$ cat src/rtl/saved_lines_seq.sv
// Sequencer for the 3x3 line-buffer datapath: loads nine kernel weights into the
// weight shift chain, then streams one ROWS x LINES frame and flags complete windows.
module saved_lines_seq #(
    parameter int LINES = 16,
    parameter int ROWS  = 16,
    parameter int N     = 4,
    parameter int M     = 4
) (
    input  logic         clk,
    input  logic         rst,
    input  logic         start,
    input  logic         reload_w,
    input  logic         w_src_valid,
    input  logic [M-1:0] w_src_data,
    output logic         w_src_ready,
    input  logic         px_valid,
    input  logic [N-1:0] px_data,
    output logic         px_ready,
    output logic [N-1:0] d_in,
    output logic         en_in,
    output logic [M-1:0] w_in,
    output logic         w_conf,
    output logic         win_valid,
    output logic         win_last,
    output logic         busy,
    output logic         done
);

    localparam int CW = $clog2(LINES);
    localparam int RW = $clog2(ROWS);
    localparam logic [CW-1:0] COL_LAST = CW'(LINES - 1);
    localparam logic [RW-1:0] ROW_LAST = RW'(ROWS - 1);

    typedef enum logic [1:0] {IDLE, WLOAD, STREAM, DONE} state_t;

    state_t        state;
    state_t        state_nxt;
    logic          w_loaded;
    logic [3:0]    wcnt;
    logic [CW-1:0] col;
    logic [RW-1:0] row;
    logic          w_acc;
    logic          px_acc;
    logic          wcnt_last;
    logic          frame_last;
    logic          win_tag;
    logic          win_tag_p0;
    logic          last_tag_p0;

    assign w_acc      = w_src_valid && w_src_ready;
    assign px_acc     = px_valid && px_ready;
    assign wcnt_last  = (wcnt == 4'd8);
    assign frame_last = (row == ROW_LAST) && (col == COL_LAST);
    // The window is complete once two full lines and two pixels precede this one.
    assign win_tag    = (row >= RW'(2)) && (col >= CW'(2));

    assign busy = (state != IDLE);
    assign done = (state == DONE);

    always_ff @(posedge clk) begin
        if (rst) state <= IDLE;
        else     state <= state_nxt;
    end

    always_comb begin
        state_nxt   = state;
        w_src_ready = 1'b0;
        px_ready    = 1'b0;
        case (state)
            IDLE: begin
                if (start) state_nxt = (reload_w || !w_loaded) ? WLOAD : STREAM;
            end
            WLOAD: begin
                w_src_ready = 1'b1;
                if (w_src_valid && wcnt_last) state_nxt = STREAM;
            end
            STREAM: begin
                px_ready = 1'b1;
                if (px_valid && frame_last) state_nxt = DONE;
            end
            DONE:    state_nxt = IDLE;
            default: state_nxt = IDLE;
        endcase
    end

    always_ff @(posedge clk) begin
        if (rst) begin
            w_loaded    <= 1'b0;
            wcnt        <= 4'd0;
            col         <= '0;
            row         <= '0;
            w_in        <= '0;
            w_conf      <= 1'b0;
            d_in        <= '0;
            en_in       <= 1'b0;
            win_tag_p0  <= 1'b0;
            last_tag_p0 <= 1'b0;
            win_valid   <= 1'b0;
            win_last    <= 1'b0;
        end else begin
            // Stage p0: handshake registered onto the datapath strobes and window tags
            w_conf      <= w_acc;
            en_in       <= px_acc;
            win_tag_p0  <= px_acc && win_tag;
            last_tag_p0 <= px_acc && frame_last;
            if (w_acc)  w_in <= w_src_data;
            if (px_acc) d_in <= px_data;

            // Stage p1: datapath has shifted, d_grp now shows the tagged window
            win_valid <= win_tag_p0;
            win_last  <= last_tag_p0;

            if (w_acc) begin
                if (wcnt_last) begin
                    wcnt     <= 4'd0;
                    w_loaded <= 1'b1;
                end else begin
                    wcnt <= wcnt + 4'd1;
                end
            end

            if (px_acc) begin
                if (col == COL_LAST) begin
                    col <= '0;
                    if (row == ROW_LAST) row <= '0;
                    else                 row <= row + RW'(1);
                end else begin
                    col <= col + CW'(1);
                end
            end
        end
    end

endmodule

$ cat config.mk
export PLATFORM = asap7
export DESIGN_NAME = saved_lines_seq
export DESIGN_NICKNAME = d
export VERILOG_FILES = /design/src/rtl/saved_lines_seq.sv
export SDC_FILE = /design/constraint.sdc
export NUM_CORES = 1
export LEC_CHECK = 0
export BUFFER_PORTS_ARGS = -buffer_cell BUFx2_ASAP7_75t_R
export CORE_ASPECT_RATIO = 1.75
export CORE_MARGIN = 1
export CORE_UTILIZATION = 35
export CORNER = TC
export CTS_CLUSTER_SIZE = 20
export DETAILED_ROUTE_END_ITERATION = 8
export PLACE_DENSITY = 0.62
export SLEW_MARGIN = 5
export SYNTH_ARGS = -nofsm -noshare
export SYNTH_HDL_FRONTEND = slang
export SYNTH_SLANG_ARGS = --single-unit
$ cat constraint.sdc
# times in ps, capacitances in fF
create_clock -name clk -period 332 [get_ports clk]
set_input_delay 66.4 -clock clk [delete_from_list [all_inputs] [get_ports clk]]
set_output_delay 66.4 -clock clk [all_outputs]
set_load 0.5 [all_outputs]
**After elaboration in Yosys (flattened, before gate mapping)**

Cells that the tools add are included.

- Add/subtract/negate cells: 3
- Order comparisons: 2
- Equal/unequal tests: 9
- Muxes and demuxes: 10
- Reduce and logical (&&, ||, !) cells: 15

Operator list:

| operator | count |
|---|---|
| $add 4x1->4 const B | 3 |
| $eq 4x4->1 const B | 3 |
| $mux 4 | 3 |
| $ge 4x2->1 const B | 2 |
| $logic_and 1x1->1 | 8 |
| $mux 2 | 4 |
| $pmux 2 s4 | 1 |
| $ne 2x2->1 const B | 3 |
| $eq 2x2->1 const B | 2 |
| $reduce_and 2->1 | 2 |
| $reduce_and 3->1 | 1 |
| $eq 2x1->1 const B | 1 |
| $logic_not 2->1 | 1 |
| $mux 1 | 2 |
| $reduce_bool 2->1 | 1 |
| $logic_not 1->1 | 1 |
| $logic_or 1x1->1 | 1 |

- Register bits: 29

**Depth between registers and ports, before layout**

Gate-level depths: netlist of the first run.

- Depth in word-level cells: 5
- Mapped depth: 6
- Depth with buffers taken out: 4

**Worst setup path after synthesis of the first run**

OpenSTA, ideal clock, no wires.

- Path kind: reg2reg
- From: register col[2]
- To: register row[2]
- Library setup time: 15.0 ps
- Arrival time: 230.9 ps
- Data required time: 317.0 ps
- Slack: 86.1 ps
- Cell stages (with the launch flop): 5
- Buffers on the path: 0
- Clock period less this slack: 245.9 ps
- Path through: DFFHQNx1 OR4x1 OR5x1 XOR2x2 AND2x4

- Word-level cells in the longest chain between the ends: 2

RTL lines:

| what | line | text |
|---|---|---|
| start, declared | 40 | `logic [CW-1:0] col;` |
| start signal, assigned | 128 | `col <= col + CW'(1);` |
| $eq 4x4->1 | 123 | `if (col == COL_LAST) begin` |
| $reduce_and 2->1 (no source line) | - |  |
| end signal, assigned | 126 | `else row <= row + RW'(1);` |
| end, declared | 41 | `logic [RW-1:0] row;` |

Every way passes these cells.
A chain may end at the register's enable or synchronous reset.

**Worst setup path after layout of the first run**

- From: register state[0]
- To: output port w_src_ready

- Word-level cells in the longest chain between the ends: 2

RTL lines:

| what | line | text |
|---|---|---|
| start, declared | 36 | `state_t state;` |
| start signal, assigned | 62 | `else state <= state_nxt;` |
| $eq 2x1->1 | 69 | `case (state)` |
| $mux 1 | 69 |  |
| end, declared | 15 | `output logic w_src_ready,` |

Every way passes these cells.

==> qor.txt, run 1 <==
status: complete, no violations
first-pass GRT wire length: 520 µm
die width: 7.369 µm
pwr/cell area: 8927 nW/µm²
Mapped Cells: 131
Worst setup EP type: primary output
Final setup viols: 0
pre-CTS setup slack: 62.10 ps
initial core utilization: 36.34%
Slowest cell on crit path: DFFHQNx1
port bufs: 29
M4 WL: 29 µm
area grow syn2layout: 25.68%
antenna-violating nets left: 0
min Tclk post-route: 281.5 ps
Ys Warns: 1
DR iter-0 viols: 27
All-Layer GR Usage: 4.972%
Core Region: 48.58 µm²
HPWL after DPL: 239.8 µm
slowest cell delay on critical path: 77 ps
vias in the first global route: 1189
routability congestion estimate: 0.5066
CP Max Fanout: 7
drt wl/cell: 1.346 µm
latest clock arrival within the worst-skew pair: 50 ps
Worst Tran Pin Value: 123.5 ps
Clock Sinks: 29
n_diodes: 0
Pre-antenna DRT Iters: 2
area of the mapped netlist: 17.66 µm²
routed length on M2: 107 µm
Avg Inst Size Synth: 0.1348 µm²
Critical Path RT: 266 ps
Startpoint Class: register
Die Ht: 11.40 µm
share of cells above drive strength 1: 37.42%
Remaining DRCs: 0
num rows: 34
Distinct cells, synth: 24
Total Nets Final: 176
Max Buffers Root-to-Sink: 2
final non-filler cell area: 22.19 µm²
GRT Residual Overflow: 0
Slew headroom: 61.41%
fin crit share: 84.79%
largest net degree at the start of global routing: 20
# IOs: 30
CTS Buf Count: 5
worst path cell trace: INVx1 > AND2x2 > BUFx2
RSZ-0062 raised after global routing: no
total number of H-tree levels: 2
Post-DP Area: 21.35 µm²
Seq/Total Area, Yosys: 47.89%
M3 wire length: 153 µm
# Max-Cap Violations: 0
TritonCTS clock tree: done
fmax: 3.552 GHz
worst vdd ir: 4266 µV
via density per instance: 5.156
clock transition at the registers of the reported paths: 29 ps
Worst Slack Setup Final: 50.50 ps
most common cell after layout, fill and taps aside: BUFx2
WP data arrival: 215 ps
Routed WL: 311 µm
clk root buf: BUFx2
final hold violation count: 0
DR top layer: M5
# resized after CTS: 0
post-synthesis net count: 145
Post-Layout Cell Count: 231
Buf/Inv on CP: 2
cell family with most CP delay: flip-flops
die area: 83.98 µm²
FF+latch count, synth: 29
Via Count: 1191
commonest non-fill, non-tap cells in the layout: 35 x BUFx2, 29 x DFFHQNx1, 21 x INVx1
number of instances in the placed design: 223
Pleak: 0.01897 µW
WS Path Type: register to primary output
Fin Clk Skew: 4.873 ps
Max Slew Vio Count: 0
postcts setup bufs: 0
setup TNS: 0 ps
Hold Path Class: input pin to register
# hold bufs at CTS: 0
power breakdown:
part | internal (µW) | switching [µW] | total [µW]
clock | 43.3 | 35.7 | 79.0
sequential | 105 | 1.74 | 106
combinational | 6.30 | 6.44 | 12.8
total | 154 | 43.8 | 198
worst paths after layout:
path | start | slack (ps) | cells past startpoint | end
max | state[0]$_SDFFE_PP0P_ | 51 | 3 | w_src_ready
min reg2reg | last_tag_p0$_SDFF_PP0_ | 49 | 1 | win_last$_SDFF_PP0_
max reg2reg | state[0]$_SDFFE_PP0P_ | 60 | 4 | col[0]$_SDFFE_PP0P_
min | rst | 40 | 2 | wcnt[0]$_SDFFE_PP0P_
area by class of cell:
| class | instances | area (µm²) |
|---|---|---|
| clock buffers | 8 | 0.8456 |
| fillers | 257 | 26.39 |
| inverters | 21 | 0.9185 |
| multi-input cells | 76 | 7.873 |
| flip-flops and latches | 29 | 8.456 |
| well taps | 68 | 1.983 |
| repair buffers | 29 | 2.114 |
state kept, by name, summed over array words and instances, names as in the netlist, 2 cells and up:
signal	flops
d_in	4
state	2
w_in	4
wcnt	4
row	4
col	4
routing by layer:
layer	track usage (%)	up-vias
M6	0	0
M7	0	-
M3	9.825	59
M2	9.268	614
M5	2.396	0
M1	-	499
M4	2.908	19
worst register-to-register path, stage delays in order, from the launching register on:
cell,delay (ps)
DFFHQNx1,78
INVx1,35
OR3x1,75
XOR2x2,52
AND2x2,19
stage by stage:
stage | hold slack [ps] | utilization [%] | total power [µW]
floorplan | 48.84 | - | 118.8
global placement | 49.19 | 43.94 | 123.5
detailed placement | 49.74 | 43.94 | 123.7
CTS | 39.64 | 45.68 | 199.3
global route | 38.81 | 45.68 | 203.3
finish | 39.66 | 45.68 | 198.1
cell families (layout without fill, tap and decap cells):
family | Yosys count | in the layout | synth area share (%)
AND/OR/NAND/NOR | 50 | 50 | 26.26
buffers and inverters | 26 | 58 | 7.514
AO/OA/AOI/OAI | 22 | 22 | 14.70
XOR/XNOR | 4 | 4 | 3.633
flip-flops | 29 | 29 | 47.89
synth_stat cells (all sizes together):
library cell / number / area (µm²)
AND2: 5 / 0.4957
AND3: 8 / 0.7144
AND5: 1 / 0.1166
AO21: 1 / 0.08748
AO33: 1 / 0.1458
AOI21: 3 / 0.3499
AOI211: 1 / 0.1750
BUF: 5 / 0.4082
DFFHQN: 29 / 8.456
INV: 21 / 0.9185
NAND2: 13 / 1.137
NOR2: 7 / 0.6124
OA21: 2 / 0.2041
OA211: 9 / 1.050
OAI21: 5 / 0.5832
OR2: 2 / 0.1750
OR3: 7 / 0.6124
OR4: 3 / 0.3062
OR5: 4 / 0.4666
XNOR2: 1 / 0.1604
XOR2: 3 / 0.4811
(Power assumes the default switching activity.)
==> run 2: changes to the inputs <==
==> constraint.sdc (replaced) <==
# times in ps, capacitances in fF
create_clock -name clk -period 260 [get_ports clk]
set_input_delay 52 -clock clk [delete_from_list [all_inputs] [get_ports clk]]
set_output_delay 52 -clock clk [all_outputs]
set_load 0.5 [all_outputs]
==> run 2 against run 1 <==
First-iteration DRC count shrank 26%; clock power grew 20%; sequential power grew 27%; critical path type unchanged; critical endpoint unchanged; largest power group unchanged.
==> qor.txt, run 2 (synthesized netlist as in run 1, its figures left out) <==
FF-to-FF End: row[2]$_SDFFE_PP0P_
Remaining DRCs: 0
DR iter-0 viols: 20
# Max-Cap Violations: 0
CTS Buf Count: 5
CP Max Fanout: 6
vias in the first global route: 1252
die area: 83.98 µm²
Hold Crit Endpoint: wcnt[0]$_SDFFE_PP0P_
num rows: 34
routed length on M2: 103 µm
commonest non-fill, non-tap cells in the layout: 34 x BUFx2, 29 x DFFHQNx1, 21 x INVx1
latest clock arrival within the worst-skew pair: 50 ps
internal power: 191.8 µW
R2R cell count: 4
Hold Path Class: input pin to register
worst hold path startpoint: rst
HPWL after DPL: 244 µm
clock power share: 38.3%
total number of H-tree levels: 2
initial core utilization: 36.34%
Max Buffers Root-to-Sink: 2
setup TNS: 0 ps
Startpoint Class: register
All-Layer GR Usage: 5.086%
# IOs: 30
antenna-violating nets left: 0
TritonCTS clock tree: done
clk root buf: BUFx2
Worst setup EP type: primary output
Routed WL: 310 µm
Slew headroom: 61.57%
R2R Setup Slk: 17 ps
via density per instance: 5.209
combinational power share: 7.1%
RSZ-0062 raised after global routing: no
Die Ht: 11.40 µm
clock transition at the registers of the reported paths: 29 ps
worst vdd ir: 3380 µV
WP data arrival: 196 ps
n_diodes: 0
pwr/cell area: 10860 nW/µm²
switch share: 22.68%
postcts setup bufs: 0
area grow syn2layout: 29.40%
reg2reg start: col[3]$_SDFFE_PP0P_
Final setup viols: 0
final hold violation count: 0
Clock Sinks: 29
WS Path Type: register to primary output
M3 wire length: 159 µm
most common cell after layout, fill and taps aside: BUFx2
GRT Residual Overflow: 0
Total Nets Final: 184
min Tclk post-route: 247.8 ps
port bufs: 29
# resized after CTS: 0
routability congestion estimate: 0.5029
Fin Clk Skew: 4.196 ps
status: complete, no violations
hold depth: 2
Worst Tran Pin Value: 123.0 ps
P_sw: 56.26 µW
first-pass GRT wire length: 532 µm
Pleak: 0.02039 µW
share of cells above drive strength 1: 40.35%
# hold bufs at CTS: 0
Via Count: 1245
Critical Path RT: 208 ps
largest net degree at the start of global routing: 20
drt wl/cell: 1.297 µm
die width: 7.369 µm
M4 WL: 28 µm
fmax: 4.036 GHz
Max Slew Vio Count: 0
post-layout util: 47.03%
Pre-antenna DRT Iters: 2
Seq pwr share: 54.5%
fin crit share: 95.29%
Core Region: 48.58 µm²
-- run 2: cell types whose count changed in the layout (fill, tap and decap cells not counted), sizes merged --
cell	before	now
BUF	37	45
-- run 2: final cells by class --
class | count | area (µm²)
inverter | 21 | 0.9185
timing repair buffer | 37 | 2.814
clock buffer | 8 | 0.8019
multi-input combinational | 76 | 7.873
fill | 246 | 25.73
tap | 68 | 1.983
sequential | 29 | 8.456
-- run 2: how the worst max path moves through the flow --
stage                                endpoint  slack, ps  cells past startpoint                   from
final                             w_src_ready         12                      3  state[1]$_SDFFE_PP0P_
after global placement    row[2]$_SDFFE_PP0P_         23                      4    col[3]$_SDFFE_PP0P_
after CTS                         w_src_ready         12                      3  state[1]$_SDFFE_PP0P_
after floorplan           row[2]$_SDFFE_PP0P_         14                      4    col[2]$_SDFFE_PP0P_
after detailed placement  row[2]$_SDFFE_PP0P_         18                      4    col[3]$_SDFFE_PP0P_
after global routing              w_src_ready          5                      3  state[1]$_SDFFE_PP0P_
-- run 2: power groups by stage --
stage | combinational (µW) | sequential [µW] | clock (µW)
4_1_cts | 17.8 | 135 | 96.5
3_5_place_dp | 17.7 | 141 | 0
3_3_place_gp | 17.5 | 141 | 0
2_1_floorplan | 10.4 | 141 | 0
6_report | 17.7 | 135 | 95.1
5_1_grt | 18.8 | 135 | 101
-- run 2: per-stage QoR --
step | instances | area [µm²] | hold slack (ps) | power (µW) | worst slack [ps]
after floorplan | 131 | 17.66 | 48.84 | 151.7 | 14.09
after global placement | 231 | 22.05 | 49.18 | 158.5 | 23.08
after detailed placement | 231 | 22.05 | 49.83 | 158.8 | 17.61
after CTS | 239 | 22.85 | 24.12 | 249.6 | 12.32
after global routing | 239 | 22.85 | 21.84 | 254.9 | 4.589
final | 239 | 22.85 | 24.53 | 248.1 | 12.24
-- run 2: worst max-delay path, cell delays in order, from the launching register on --
cell and delay (ps):
DFFHQNx1 72, BUFx3 32, AND2x2 24, BUFx2 19
-- run 2: layer usage --
metal	global-route usage, %	share of wire, %	up-vias
M5	2.496	5.8	0
M4	2.700	9.0	22
M2	9.117	33	643
M6	0	0	0
M7	0	0	-
M3	10.49	51	65
M1	-	-	515
==> run 3: changes to the inputs <==
--- a/config.mk
+++ b/config.mk
@@ -5,14 +5,17 @@
 export SDC_FILE = /design/constraint.sdc
 export NUM_CORES = 1
 export LEC_CHECK = 0
+export ABC_AREA = 1
 export BUFFER_PORTS_ARGS = -buffer_cell BUFx2_ASAP7_75t_R
+export CELL_PAD_IN_SITES_DETAIL_PLACEMENT = 1
+export CELL_PAD_IN_SITES_GLOBAL_PLACEMENT = 1
 export CORE_ASPECT_RATIO = 1.75
 export CORE_MARGIN = 1
 export CORE_UTILIZATION = 35
 export CORNER = TC
 export CTS_CLUSTER_SIZE = 20
 export DETAILED_ROUTE_END_ITERATION = 8
-export PLACE_DENSITY = 0.62
+export PLACE_DENSITY = 0.73
 export SLEW_MARGIN = 5
 export SYNTH_ARGS = -nofsm -noshare
 export SYNTH_HDL_FRONTEND = slang
==> run 3 against run 2 <==
Power rose by 66%; clock skew is 0.73 ps higher; cell count rose by 15%; setup slack worse by 3.2 ps; first-iteration DRC count fell by 60%; count of clock-buffer cells in the layout unchanged; via count is 11% higher; register-to-register slack gained 7 ps; clock power rose by 0.6%; non-clock buffer count decreased by 5; hold slack better by 4.9 ps.
==> qor.txt, run 3 <==
setup TNS: 0 ps
total number of H-tree levels: 2
largest net degree at the start of global routing: 11
WS Path Type: register to primary output
FF+latch count, synth: 29
antenna-violating nets left: 0
commonest non-fill, non-tap cells in the layout: 33 x BUFx2, 28 x INVx1, 27 x DFFHQNx1
Core Region: 55.11 µm²
Main synth FF type: DFFHQNx1
latest clock arrival within the worst-skew pair: 50 ps
fin crit share: 96.51%
Max Buffers Root-to-Sink: 2
Pleak: 0.02142 µW
Fin Clk Skew: 4.922 ps
Hold Path Class: input pin to register
Startpoint Class: register
Hold Crit Endpoint: win_valid$_SDFF_PP0_
clock transition at the registers of the reported paths: 30 ps
worst path cell trace: INVx2 > NOR2x2 > BUFx2
reg2reg start: state[0]$_SDFFE_PP0P_
Total Nets Final: 215
asr flop ratio synth: 0%
Commonest cells post-synth: 29 x DFFHQNx1, 28 x INVx1, 20 x NOR2x1
Setup crit start: state[1]$_SDFFE_PP0P_
fmax: 3.985 GHz
die area: 93.20 µm²
pwr/cell area: 16290 nW/µm²
clk root buf: BUFx2
Slew headroom: 80.12%
Distinct cells, synth: 22
Max Slew Vio Count: 0
initial core utilization: 36.61%
area of the mapped netlist: 20.18 µm²
Die Ht: 12.04 µm
DR iter-0 viols: 8
RSZ-0062 raised after global routing: no
n_diodes: 0
TritonCTS clock tree: done
Mapped Cells: 164
most common cell after layout, fill and taps aside: BUFx2
min Tclk post-route: 250.9 ps
WP data arrival: 199 ps
worst hold path startpoint: rst
status: complete, no violations
Final setup viols: 0
top-count cell post-synth: DFFHQNx1
CP Max Fanout: 4
Clock Sinks: 29
# hold bufs at CTS: 0
vias in the first global route: 1481
via density per instance: 5.036
cell taking the most area after synthesis: DFFHQNx1
Via Count: 1380
Routed WL: 377 µm
total power: 412.0 µW
# Max-Cap Violations: 0
R2R Setup Slk: 24 ps
GRT Residual Overflow: 0
slowest cell delay on critical path: 79 ps
first-pass GRT wire length: 642 µm
Remaining DRCs: 0
top cells by area, synth: DFFHQNx1 42%, OA21x2 9.6%, NOR2x1 8.7%
post-synthesis net count: 178
All-Layer GR Usage: 5.382%
share of cells above drive strength 1: 38.12%
die width: 7.739 µm
Ys Warns: 1
routability congestion estimate: 0.4769
# IOs: 30
R2R cell count: 6
HPWL after DPL: 312.8 µm
Avg Inst Size Synth: 0.1230 µm²
Worst setup EP type: primary output
Critical Path RT: 208 ps
CTS Buf Count: 5
Seq/Total Area, Yosys: 41.91%
worst vdd ir: 8700 µV
Buf/Inv on CP: 2
hold depth: 2
Slowest cell on crit path: DFFHQNx2
num rows: 36
Synth top area share: 41.91%
Pre-antenna DRT Iters: 2
FF-to-FF End: row[0]$_SDFFE_PP0P_
fill count: 390
final hold violation count: 0
port bufs: 29
drt wl/cell: 1.376 µm
Worst Tran Pin Value: 63.60 ps
cell family with most CP delay: flip-flops
area grow syn2layout: 25.36%
## run 3: changes by cell type after synthesis, moves of 6 or more
cell and delta:
OA211x2 -8, AOI21x1 +6, INVx1 +7, AO21x1 +7
OA21x2 +17, NOR2x1 +13
## run 3: layer usage
| layer | part of all wire (%) | wire (µm) | up-vias | global-route usage [%] |
|---|---|---|---|---|
| M6 | 0 | 0 | 0 | 0 |
| M3 | 57 | 216 | 49 | 12.66 |
| M1 | - | - | 587 | - |
| M2 | 34 | 127 | 721 | 8.779 |
| M5 | 4.5 | 17 | 0 | 2.490 |
| M7 | 0 | 0 | - | 0 |
| M4 | 4.2 | 16 | 23 | 1.800 |
## run 3: worst reg2reg max path: cells and delay by family, from the launching register on
family / cells / stage delay (ps)
buffers and inverters: 1 / 19
flip-flops: 1 / 83
AND/OR/NAND/NOR: 5 / 121
## run 3: cell families after synthesis
family | Yosys count | share of synthesized area [%]
AO/OA/AOI/OAI | 40 | 20.59
flip-flops | 29 | 41.91
buffers and inverters | 33 | 8.165
AND/OR/NAND/NOR | 62 | 29.34
## run 3: report_power, final
group	internal [µW]	switching [µW]	leakage (µW)
Clock	49.4	46.2	0.000921
Combinational	62.6	76.7	0.0140
Sequential	162	14.7	0.00650
Total	274	138	0.0214
## run 3: worst max-delay path by stage
stage,end,slack (ps),depth (start not counted)
4_1_cts,w_src_ready,4,3
6_report,w_src_ready,9,3
3_5_place_dp,row[0]$_SDFFE_PP0P_,19,6
2_1_floorplan,row[0]$_SDFFE_PP0P_,29,6
5_1_grt,w_src_ready,0.2,3
3_3_place_gp,wcnt[0]$_SDFFE_PP0P_,25,6
## run 3: area by class of cell
type	count	area (µm²)	area share (%)
repair buffers	32	2.391	9.452
well taps	72	2.100	8.300
flip-flops and latches	29	8.486	33.54
inverters	31	1.443	5.706
multi-input cells	102	10.07	39.83
clock buffers	8	0.8019	3.170
## run 3: per-stage QoR
step	instances	util (%)	hold WS, ps	worst slack (ps)	cell area (µm²)
6_report	274	45.90	29.44	9.063	25.30
5_1_grt	274	45.90	26.89	0.1819	25.30
4_1_cts	273	45.69	28.51	4.003	25.18
3_5_place_dp	265	44.21	50.36	18.99	24.36
3_3_place_gp	265	44.21	50.06	25.37	24.36
2_1_floorplan	164	-	48.70	28.76	20.18
## run 3: repair_timing
item	in CTS	in global routing
resized for setup	1	2
setup endpoints to repair	1	2
setup buffers	0	1
